<file path="src/rtl/htif_loader.sv">
// htif_loader: byte-serial host command parser driving one scratchpad word port.
// The host streams WRITE/READ/RUN/HALT packets. The loader turns them into
// single-cycle word requests and holds the core in reset until RUN.
module htif_loader #(
  parameter int AW = 32,  // byte address width; the header carries 4 address bytes
  parameter int DW = 32   // word width; fixed at 4 bytes
) (
  input  logic          clk,
  input  logic          rst,
  input  logic          rx_valid,
  output logic          rx_ready,
  input  logic [7:0]    rx_data,
  output logic          tx_valid,
  input  logic          tx_ready,
  output logic [7:0]    tx_data,
  output logic          mem_req_valid,
  output logic [AW-1:0] mem_req_addr,
  output logic [DW-1:0] mem_req_data,
  output logic          mem_req_fcn,
  output logic [2:0]    mem_req_typ,
  input  logic [DW-1:0] mem_resp_data,
  output logic          core_rst,
  output logic          err,
  output logic [3:0]    dbg_state
);

  // Handshake: a byte moves on rx (or tx) exactly at a posedge where valid and
  // ready are both 1. A producer holds valid and data stable until that edge.
  // The loader never lowers tx_valid or changes tx_data while waiting for tx_ready.

  localparam logic [7:0] CMD_WRITE = 8'h01;
  localparam logic [7:0] CMD_READ  = 8'h02;
  localparam logic [7:0] CMD_RUN   = 8'h03;
  localparam logic [7:0] CMD_HALT  = 8'h04;
  localparam logic [7:0] RESP_ACK  = 8'hA5;
  localparam logic [7:0] RESP_NAK  = 8'h5A;

  typedef enum logic [3:0] {
    S_IDLE  = 4'd0,
    S_ADDR  = 4'd1,
    S_CNT   = 4'd2,
    S_WDATA = 4'd3,
    S_WRITE = 4'd4,
    S_RDATA = 4'd5,
    S_TXW   = 4'd6,
    S_ACK   = 4'd7
  } state_t;

  state_t        state_q, state_d;
  logic [AW-1:0] addr_q, addr_d;
  logic [AW-1:0] addr_asm;
  logic [DW-1:0] word_q, word_d;
  logic [8:0]    cnt_q, cnt_d;       // words remaining, 1..256
  logic [1:0]    idx_q, idx_d;       // byte position within address or word
  logic          is_wr_q, is_wr_d;
  logic [7:0]    resp_q, resp_d;     // byte sent in ACK state: ACK or NAK
  logic          core_rst_q, core_rst_d;
  logic          err_q, err_d;
  logic          ready_en_q;         // keeps rx_ready low for the first cycle out of reset

  logic          rx_fire;
  logic          tx_fire;
  logic          last_word;

  assign rx_fire   = rx_valid & rx_ready;
  assign tx_fire   = tx_valid & tx_ready;
  assign last_word = (cnt_q == 9'd1);
  // Address bytes arrive LSB first; each new byte enters at the top and shifts down.
  assign addr_asm  = {rx_data, addr_q[AW-1:8]};

  // State register
  always_ff @(posedge clk) begin
    if (rst) begin
      state_q <= S_IDLE;
    end else begin
      state_q <= state_d;
    end
  end

  // Next-state logic
  always_comb begin
    state_d = state_q;
    unique case (state_q)
      S_IDLE: begin
        if (rx_fire) begin
          // WRITE/READ are only honoured while the core is held; everything else answers at once.
          if ((rx_data == CMD_WRITE || rx_data == CMD_READ) && core_rst_q) state_d = S_ADDR;
          else                                                             state_d = S_ACK;
        end
      end
      S_ADDR:  if (rx_fire && idx_q == 2'd3) state_d = S_CNT;
      S_CNT:   if (rx_fire) state_d = is_wr_q ? S_WDATA : S_RDATA;
      S_WDATA: if (rx_fire && idx_q == 2'd3) state_d = S_WRITE;
      S_WRITE: state_d = last_word ? S_ACK : S_WDATA;
      S_RDATA: state_d = S_TXW;
      S_TXW:   if (tx_fire && idx_q == 2'd3) state_d = last_word ? S_ACK : S_RDATA;
      S_ACK:   if (tx_fire) state_d = S_IDLE;
      default: state_d = S_IDLE;
    endcase
  end

  // Output decode from the current state
  always_comb begin
    rx_ready      = 1'b0;
    tx_valid      = 1'b0;
    tx_data       = 8'h00;
    mem_req_valid = 1'b0;
    mem_req_fcn   = 1'b0;
    unique case (state_q)
      S_IDLE, S_ADDR, S_CNT, S_WDATA: rx_ready = ready_en_q;
      S_WRITE: begin
        // Memory belongs to the core once it runs, so requests are gated by core_rst.
        mem_req_valid = core_rst_q;
        mem_req_fcn   = core_rst_q;
      end
      S_RDATA: mem_req_valid = core_rst_q;
      S_TXW: begin
        tx_valid = 1'b1;
        tx_data  = word_q[7:0];
      end
      S_ACK: begin
        tx_valid = 1'b1;
        tx_data  = resp_q;
      end
      default: ;
    endcase
  end

  assign mem_req_addr = addr_q;
  assign mem_req_data = word_q;
  assign mem_req_typ  = 3'd3;
  assign core_rst     = core_rst_q;
  assign err          = err_q;
  assign dbg_state    = state_q;

  // Datapath next values: address/count parsing, word assembly and shifting, flags
  always_comb begin
    addr_d     = addr_q;
    word_d     = word_q;
    cnt_d      = cnt_q;
    idx_d      = idx_q;
    is_wr_d    = is_wr_q;
    resp_d     = resp_q;
    core_rst_d = core_rst_q;
    err_d      = err_q;
    unique case (state_q)
      S_IDLE: begin
        if (rx_fire) begin
          idx_d   = 2'd0;
          is_wr_d = (rx_data == CMD_WRITE);
          resp_d  = RESP_ACK;
          unique case (rx_data)
            CMD_WRITE, CMD_READ: begin
              if (!core_rst_q) begin
                resp_d = RESP_NAK;
                err_d  = 1'b1;
              end
            end
            CMD_RUN:  core_rst_d = 1'b0;
            CMD_HALT: core_rst_d = 1'b1;
            default: begin
              resp_d = RESP_NAK;
              err_d  = 1'b1;
            end
          endcase
        end
      end
      S_ADDR: begin
        if (rx_fire) begin
          // The final byte completes the address; word alignment is enforced then.
          if (idx_q == 2'd3) addr_d = {addr_asm[AW-1:2], 2'b00};
          else               addr_d = addr_asm;
          idx_d = idx_q + 2'd1;
        end
      end
      S_CNT: begin
        if (rx_fire) begin
          cnt_d = (rx_data == 8'h00) ? 9'd256 : {1'b0, rx_data};
          idx_d = 2'd0;
        end
      end
      S_WDATA: begin
        if (rx_fire) begin
          word_d = {rx_data, word_q[DW-1:8]};
          idx_d  = idx_q + 2'd1;
        end
      end
      S_WRITE: begin
        addr_d = addr_q + AW'(4);
        cnt_d  = cnt_q - 9'd1;
      end
      S_RDATA: begin
        word_d = mem_resp_data;
        idx_d  = 2'd0;
      end
      S_TXW: begin
        if (tx_fire) begin
          word_d = {8'h00, word_q[DW-1:8]};
          idx_d  = idx_q + 2'd1;
          if (idx_q == 2'd3) begin
            addr_d = addr_q + AW'(4);
            cnt_d  = cnt_q - 9'd1;
          end
        end
      end
      default: ;
    endcase
  end

  // Datapath registers; reset aborts any packet in flight
  always_ff @(posedge clk) begin
    if (rst) begin
      addr_q     <= '0;
      word_q     <= '0;
      cnt_q      <= 9'd0;
      idx_q      <= 2'd0;
      is_wr_q    <= 1'b0;
      resp_q     <= RESP_ACK;
      core_rst_q <= 1'b1;
      err_q      <= 1'b0;
      ready_en_q <= 1'b0;
    end else begin
      addr_q     <= addr_d;
      word_q     <= word_d;
      cnt_q      <= cnt_d;
      idx_q      <= idx_d;
      is_wr_q    <= is_wr_d;
      resp_q     <= resp_d;
      core_rst_q <= core_rst_d;
      err_q      <= err_d;
      ready_en_q <= 1'b1;
    end
  end

endmodule

</file>
<file path="config.mk">
export PLATFORM = ihp-sg13g2
export DESIGN_NAME = htif_loader
export DESIGN_NICKNAME = d
export VERILOG_FILES = /design/src/rtl/htif_loader.sv
export SDC_FILE = /design/constraint.sdc
export NUM_CORES = 1
export LEC_CHECK = 0
export BUFFER_PORTS_ARGS = -buffer_cell sg13g2_buf_1
export CAP_MARGIN = 20
export CORE_UTILIZATION = 51
export CTS_CLUSTER_DIAMETER = 40
export CTS_CLUSTER_SIZE = 4
export DETAILED_ROUTE_END_ITERATION = 10
export PLACE_DENSITY = 0.79
export SLEW_MARGIN = 20
export SYNTH_ARGS = -nofsm -noshare
export SYNTH_HDL_FRONTEND = slang
export SYNTH_SLANG_ARGS = --single-unit
</file>
<file path="constraint.sdc">
create_clock -name clk -period 1.3 [get_ports clk]
set_input_delay 0.065 -clock clk [delete_from_list [all_inputs] [get_ports clk]]
set_output_delay 0.065 -clock clk [all_outputs]
set_load 0.005 [all_outputs]
</file>
==> reports/qor.txt, run 1 <==
status -> finished, violations left
failing checks -> max-fanout violations
final setup TNS -> 0 ns
Syn Area/Cell -> 14.15 sq um
Worst setup EP type -> flip-flop
Initial Util -> 0.5238
count of port buffers added during placement -> 124
commonest non-fill, non-tap cell in the layout -> buf_1
Worst Path Max Fanout -> 5
Final Cycle Share -> 0.9944
die area -> 30440 sq um
Psw -> 1593 uW
first-pass GRT wire length -> 40970 um
drt via density -> 6.252
Yosys reg bits -> 84
Core Box Area -> 18940 sq um
Cells after Synth -> 701
Pwr Total -> 7583 uW
Ports -> 129
Rel. slew slack -> 0.8595
vias -> 6365
initial antenna violation count -> 0
multi-input logic area -> 5142 sq um
Routed Antenna Nets -> 0
clock buffer depth -> 2
Final Wtd Congestion -> 0.5603
worst-skew pair later-pin latency -> 0.30 ns
H-Tree Level Count -> 4
final hold violation count -> 0
worst endpoint required time -> 1.48 ns
CTS buffer count -> 17
Critical Path Start Type -> flip-flop
Clock Tree Root -> buf_8
Remaining DRCs -> 0
Worst Tran Pin Value -> 0.3523 ns
HPWL after DPL -> 21130 um
CTS tree -> built
# setup viols final -> 0
Gate power share -> 0.140
register area -> 4122 sq um
largest net degree at the start of global routing -> 17
Worst-path clk slew -> 0.03 ns
max-fanout violation count -> 1
nets -> 1052
total track usage -> 0.1171
drt total wl -> 26860 um
Tap Cells -> 0
WL/cell -> 26.39 um
share of layout cells above drive strength 1 -> 0.08743
final cell count without fillers -> 1018
final worst path period need -> 1.293 ns
# rows -> 36
Finished Cell Area -> 13080 sq um
Sequential Power Share -> 0.499
Die Y -> 174.5 um
DRT iter0 DRCs -> 427
Post-Syn Area -> 9921 sq um
clock skew -> 0.003294 ns
warning count from the yosys run -> 1
clock network fraction of design power -> 0.362
max cap viols -> 0
Initial DRT Pass Iterations -> 5
Fill cells -> 978
Die Wd -> 174.5 um
Final Hold Slack -> 0.05229 ns
Final Max Slew Viols -> 0
Int Power -> 5990 uW
gr ovfl total -> 0
P per Cell Area -> 579.8 nW/um^2
IR drop worst, VDD -> 7198 uV
worst hold path type -> in -> reg
placed inst area -> 11940 sq um
vias in the first global route -> 6003
fmax -> 773.6 MHz
R2R setup slack -> 0.007 ns
Primary FF master, synth -> dfrbpq_1
Post-CTS Hold Fix Bufs -> 0
Worst Path Class, Setup -> reg -> reg
ANT cells -> 0
Arrival @ worst endpoint -> 1.48 ns
P&R area growth vs syn -> 31.84%
sequential area share after synthesis -> 0.4148
placed cell count -> 972
most frequent cells in the layout -> 224 x buf_1, 96 x nor2_1, 86 x tiehi
RSZ-0062 raised after global routing -> yes
sw frac -> 0.2100
count of cell types in the netlist -> 33
Clock Sinks -> 84
Leak -> 0.4327 uW
cell type report:
type	instances	share of cell area
multi-input cells	515	0.3931
flip-flops and latches	84	0.3152
repair buffers	273	0.1684
clock buffers	17	0.05729
tie cells	88	0.04883
inverters	29	0.01221
clock inverters	12	0.004994
per-layer routing:
layer,track usage,vias to the layer above,wire (um),share of wire
Metal4,0.01083,13,2560,0.095
Metal3,0.1634,402,10800,0.40
Metal1,-,3082,-,-
Metal2,0.3131,2868,13450,0.50
Metal5,0,-,56,0.0021
power groups by stage:
| stage | logic, uW | clock network, uW | registers, uW |
|---|---|---|---|
| 5_1_grt | 1170 | 2870 | 3790 |
| 3_3_place_gp | 940 | 0 | 3800 |
| 3_5_place_dp | 975 | 0 | 3810 |
| 2_1_floorplan | 610 | 0 | 3790 |
| 4_1_cts | 993 | 2770 | 3780 |
| 6_report | 1060 | 2740 | 3780 |
state kept, by name, summed over array words and instances (netlist names), 2 cells and up:
register	count
mem_req_addr	32
mem_req_data	32
cnt_q	9
dbg_state	3
idx_q	2
resp_q	2
stage by stage:
stage	util	setup slack (ns)
finish	0.6905	0.007288
global route	0.6905	-0.04743
CTS	0.6757	0.009288
detailed placement	0.6306	-0.02993
global placement	0.6306	0.01328
floorplan	-	0.0009199
final timing paths:
| check | start | endpoint | cells after the start |
|---|---|---|---|
| worst max register to register | mem_req_addr[9] | mem_req_addr[30] | 7 |
| worst min-delay path | mem_resp_data[21] | mem_req_data[21] | 4 |
| worst max-delay path | mem_req_addr[9] | mem_req_addr[30] | 7 |
| worst min register to register | mem_req_addr[0] | mem_req_addr[0] | 2 |
synth_stat cells, types with 10 or more instances:
cell type / number / area [sq um]
a21o_1: 11 / 139.7
a21oi_1: 65 / 589.7
a221oi_1: 20 / 290.3
a22oi_1: 22 / 238.7
and2_1: 12 / 108.9
buf_1: 61 / 442.7
dfrbpq_1: 84 / 4115
inv_1: 29 / 157.9
mux2_1: 31 / 562.5
nand2_1: 40 / 290.3
nand2b_1: 24 / 217.7
nand3_1: 21 / 190.5
nand4_1: 21 / 228.6
nor2_1: 97 / 704.0
nor3_1: 51 / 462.7
nor4_1: 10 / 108.9
o21ai_1: 51 / 462.7
critical path: stages, from the launching register on:
cell and delay (ns):
dfrbpq_2 0.18, nand4_1 0.13, buf_2 0.11, nor3_2 0.18, buf_1 0.12, and4_1 0.18, mux2_1 0.17, a21o_1 0.10
logic make-up (layout without fill, tap and decap cells):
logic type / count (synthesis) / after routing / share of synthesized area
mux: 32 / 32 / 0.05871
buf+inv: 100 / 331 / 0.07115
simple gates: 312 / 312 / 0.2775
compound gates: 170 / 170 / 0.1749
xor+xnor: 1 / 1 / 0.001463
flops: 84 / 84 / 0.4148
other cells: 2 / 88 / 0.001463
timing repair:
action                                  in CTS  in global routing
endpoints found under the setup margin      22                 72
pin swaps                                    4                 15
setup buffers                                2                 15
gates resized for setup                     11                 44
Note: power is estimated with default switching activity, not from simulation.
==> run 2, diff against run 1 <==
PLACE_DENSITY = default   (was 0.79)
PLACE_DENSITY_LB_ADDON = 0.15   (was default)
==> run 2 against run 1 <==
Against the previous run:
- the run still ends with max-fanout violations unresolved
- cell area rose by 1.3%
- maximum frequency rose by 3.2%
- power rose by 0.34%
- via count fell by 0.41%
- critical endpoint is now mem_req_addr[2]
- sequential cell count did not move
- utilization rose by 0.89 points
- first-iteration DRC count rose by 48%
- critical path type unchanged
- sequential share of layout area fell by 0.39 points
==> reports/qor.txt, run 2 (synthesized netlist as in run 1, its figures left out) <==
register area -> 4124 sq um
worst hold path type -> in -> reg
H-Tree Level Count -> 4
fmax -> 798.1 MHz
GRT Metal4 Usage -> 0.009641
ANT cells -> 0
count of port buffers added during placement -> 124
RR Endpoint -> mem_req_addr[2]
hold endpoint -> mem_req_data[22]
Final Max Slew Viols -> 0
Post-CTS Hold Fix Bufs -> 0
first-pass GRT wire length -> 41070 um
Worst-path clk slew -> 0.03 ns
failing checks -> max-fanout violations
Die Wd -> 174.5 um
Leak -> 0.4276 uW
commonest non-fill, non-tap cell in the layout -> buf_1
P&R area growth vs syn -> 33.54%
clock skew -> 0.004443 ns
delay-heaviest family, CP -> compound AO/OA/AOI/OAI gates
CTS tree -> built
clock buffer depth -> 2
drt total wl -> 26610 um
Worst setup EP type -> flip-flop
Tap Cells -> 0
largest net degree at the start of global routing -> 17
Core Box Area -> 18940 sq um
total track usage -> 0.1170
R2R setup slack -> 0.05 ns
Fill cells -> 952
R2R depth -> 6
Final Cycle Share -> 0.9638
Rel. slew slack -> 0.8692
vias in the first global route -> 6125
most frequent cells in the layout -> 230 x buf_1, 97 x nor2_1, 86 x tiehi
worst-skew pair later-pin latency -> 0.30 ns
WP buf/inv -> 1
critical path cell sequence -> nand3_1, and3_1, a21oi_2, buf_1, o21ai_1, a221oi_1
max cap viols -> 0
Routed Antenna Nets -> 0
worst endpoint required time -> 1.45 ns
P per Cell Area -> 574.3 nW/um^2
nets -> 1059
Arrival @ worst endpoint -> 1.40 ns
vias -> 6339
Worst Path Max Fanout -> 8
Die Y -> 174.5 um
initial antenna violation count -> 0
Ports -> 129
share of layout cells above drive strength 1 -> 0.08976
DRT iter0 DRCs -> 630
Pwr Total -> 7609 uW
GR Util Metal3 -> 0.1708
Critical Path Start Type -> flip-flop
Clock Sinks -> 84
Worst Tran Pin Value -> 0.3279 ns
Max stage delay on crit path -> 0.21 ns
Initial DRT Pass Iterations -> 5
CTS buffer count -> 17
RSZ-0062 raised after global routing -> yes
Worst Path Class, Setup -> reg -> reg
die area -> 30440 sq um
max-fanout violation count -> 1
worst min-delay path startpoint -> mem_resp_data[22]
multi-input logic area -> 5178 sq um
HPWL after DPL -> 21020 um
worst r2r src -> idx_q[1]
# setup viols final -> 0
CP max-delay cell -> dfrbpq_1
gr ovfl total -> 0
Clock Tree Root -> buf_8
Final Wtd Congestion -> 0.5436
Metal2 Usage GRT -> 0.3044
Remaining DRCs -> 0
gr busiest metal -> Metal2
Worst Hold Depth -> 4
status -> finished, violations left
final worst path period need -> 1.253 ns
final setup TNS -> 0 ns
final cell count without fillers -> 1025
Final Hold Slack -> 0.05161 ns
final hold violation count -> 0
placed cell count -> 980
IR drop worst, VDD -> 29120 uV
# rows -> 36
Initial Util -> 0.5238
WL/cell -> 25.96 um
drt via density -> 6.184
-- run 2: changes by cell type in the layout (fill, tap and decap cells not counted), sizes merged --
cell / before / now
buf: 290 / 297
-- run 2: tightest hold or removal path, stage by stage --
cell	delay [ns]
buf_1	0.05
mux2_1	0.11
nor2_1	0.06
nor3_1	0.04
-- run 2: report_power, final --
part	internal, uW	switching [uW]
sequential	3690	92.9
combinational	447	620
clock	1870	886
total	6010	1600
-- run 2: metrics by stage --
step	area [sq um]	utilization	worst slack, ns
floorplan	10550	-	0.0009199
global placement	12100	0.6387	0.04163
detailed placement	12110	0.6395	-0.05394
CTS	12960	0.6842	0.01326
global route	13250	0.6994	-0.05430
finish	13250	0.6994	0.04710
-- run 2: cell type report --
cell class / instances / area share
clock buffer: 17 / 0.05656
clock inverter: 12 / 0.004930
inverter: 29 / 0.01191
multi-input combinational: 515 / 0.3909
sequential: 84 / 0.3113
tie: 88 / 0.04821
timing repair buffer: 280 / 0.1763
-- run 2: repair_timing --
action	4_1_cts	5_1_grt
setup buffers	2	14
endpoints found under the setup margin	39	73
gates resized for setup	5	34
gates cloned	0	0
pin swaps	0	14
-- run 2: layer usage --
layer | wire [um] | part of all wire
Metal2 | 13100 | 0.49
Metal3 | 11420 | 0.43
Metal4 | 2068 | 0.078
Metal5 | 23 | 0.00086
-- run 2: worst max-delay path by stage --
stage | start | slack (ns) | endpoint | cells after the start
global placement | dbg_state[0] | 0.04 | mem_req_addr[21] | 6
detailed placement | dbg_state[0] | -0.05 | mem_req_addr[8] | 7
CTS | dbg_state[1] | 0.01 | tx_data[2] | 5
global route | mem_req_addr[5] | -0.05 | mem_req_addr[10] | 7
finish | idx_q[1] | 0.05 | mem_req_addr[2] | 6
floorplan | mem_req_addr[10] | 0.0009 | mem_req_addr[30] | 7
==> run 3, diff against run 2 <==
CORE_ASPECT_RATIO = 0.5   (was default)
HOLD_SLACK_MARGIN = 0.12   (was default)
==> run 3 against run 2 <==
Against the previous run:
- the flow still finishes with violations (max-fanout violations)
- count of clock-buffer cells in the layout stayed put
- cell count grew 1.6%
- sequential cell count did not move
- global-route usage increased by 0.12 points
- sequential share of layout area down 0.66 points
- combinational power rose by 4%
- non-clock buffer count is 16 higher
- cell area up 2.0%
- critical endpoint is now mem_req_addr[30]
==> reports/qor.txt, run 3 (synthesized netlist as in run 1, its figures left out) <==
P per Cell Area -> 566.8 nW/um^2
ANT cells -> 0
P&R area growth vs syn -> 36.27%
die area -> 31030 sq um
Leak -> 0.4066 uW
Core Box Area -> 18600 sq um
count of port buffers added during placement -> 124
R2R setup slack -> 0.02 ns
Final Hold Slack -> 0.1316 ns
Clock Tree Root -> buf_8
Worst-path clk slew -> 0.03 ns
H-Tree Level Count -> 4
post-layout util -> 0.7269
max-fanout violation count -> 1
Gate power share -> 0.145
Tap Cells -> 0
Worst Path Class, Setup -> reg -> reg
Worst Tran Pin Value -> 0.3198 ns
final worst path period need -> 1.275 ns
Pwr Total -> 7662 uW
Initial DRT Pass Iterations -> 4
drt via density -> 6.107
CTS buffer count -> 17
# rows -> 25
failing checks -> max-fanout violations
drt total wl -> 27230 um
sw frac -> 0.2109
initial antenna violation count -> 0
Worst Path Max Fanout -> 3
Ports -> 129
worst-skew pair later-pin latency -> 0.31 ns
Routed Antenna Nets -> 0
worst endpoint required time -> 1.48 ns
Die Wd -> 232.2 um
final hold violation count -> 0
CTS tree -> built
commonest non-fill, non-tap cell in the layout -> buf_1
Final Max Slew Viols -> 0
vias in the first global route -> 6165
Final Wtd Congestion -> 0.5317
Rel. slew slack -> 0.8725
status -> finished, violations left
IR drop worst, VDD -> 11440 uV
RR Endpoint -> mem_req_addr[30]
CP Capture Point -> mem_req_addr[30]
WL/cell -> 26.16 um
Critical Path Start Type -> flip-flop
# setup viols final -> 0
largest net degree at the start of global routing -> 17
clock buffer depth -> 2
vias -> 6357
Sequential Power Share -> 0.494
Final Cycle Share -> 0.9810
share of layout cells above drive strength 1 -> 0.07205
Arrival @ worst endpoint -> 1.46 ns
Fill cells -> 852
Psw -> 1616 uW
clock network fraction of design power -> 0.361
worst r2r src -> mem_req_addr[9]
Die Y -> 133.6 um
Int Power -> 6046 uW
max cap viols -> 0
first-pass GRT wire length -> 42780 um
Worst Setup SP -> mem_req_addr[9]
Clock Sinks -> 84
nets -> 1075
HPWL after DPL -> 19910 um
gr ovfl total -> 0
Worst setup EP type -> flip-flop
total track usage -> 0.1182
worst hold path type -> in -> reg
final cell count without fillers -> 1041
R2R depth -> 6
clock skew -> 0.01354 ns
fmax -> 784.1 MHz
Remaining DRCs -> 0
placed cell count -> 967
most frequent cells in the layout -> 215 x buf_1, 97 x nor2_1, 86 x tiehi
DRT iter0 DRCs -> 702
Initial Util -> 0.5335
RSZ-0062 raised after global routing -> yes
==> run 3: changes by cell type in the layout (fill, tap and decap cells not counted), moves of 4 or more <==
cell | previous run | this run
buf_1 | 230 | 215
buf_8 | 13 | 6
dlygate4sd3_1 | 0 | 37
nor3_1 | 46 | 50
nor3_2 | 7 | 3
==> run 3: what timing repair did <==
item                                    CTS  global route
resized for setup                         7            30
hold buffers                             36             1
gates cloned                              0             0
hold endpoints to repair                 36             1
pin swaps                                 0             8
endpoints found under the setup margin   12            70
setup buffers                             1             7
==> run 3: routing by layer <==
layer	up-vias	track usage	routed length, um
Metal5	-	0	41
Metal4	9	0.005528	1568
Metal3	282	0.1795	11850
Metal2	2940	0.3040	13770
Metal1	3126	-	-
==> run 3: through the flow <==
step | worst slack, ns | TNS (ns) | area, sq um
after global routing | -0.04988 | -0.1506 | 13520
after CTS | 0.001249 | 0 | 13330
after floorplan | 0.0009199 | 0 | 10550
final | 0.02469 | 0 | 13520
after global placement | 0.06875 | 0 | 11900
after detailed placement | -0.01523 | -0.01523 | 11900
==> run 3: layout make-up <==
cell class              count  area (sq um)  area share
multi-input cells         515          5115      0.3783
flip-flops and latches     84          4119      0.3047
repair buffers            296          2674      0.1978
clock buffers              17         749.3     0.05543
tie cells                  88         638.7     0.04724
inverters                  29         157.9     0.01168
clock inverters            12         65.32    0.004832
==> run 3: worst min-delay path by stage <==
stage                                from                to  slack (ns)  cells after the start
final                          rx_data[7]           is_wr_q        0.13                      5
after global routing             rx_valid           is_wr_q        0.13                      5
after CTS                      rx_data[7]           is_wr_q        0.12                      5
after detailed placement  mem_req_addr[1]   mem_req_addr[1]        0.29                      2
after global placement    mem_req_addr[1]   mem_req_addr[1]        0.29                      2
after floorplan                rx_data[7]  mem_req_addr[31]        0.20                      2
==> run 3: critical path, cell delays in order (launching register included) <==
cell and delay [ns]:
dfrbpq_1 0.18, nand4_1 0.21, nor3_2 0.18, buf_2 0.13, and4_1 0.19, mux2_1 0.17, a21o_1 0.11
==> run 3: power groups by stage <==
stage / sequential (uW) / clock (uW) / combinational (uW)
global placement: 3800 / 0 / 943
floorplan: 3790 / 0 / 610
global route: 3790 / 2910 / 1230
CTS: 3780 / 2800 / 1040
finish: 3780 / 2760 / 1110
detailed placement: 3810 / 0 / 956
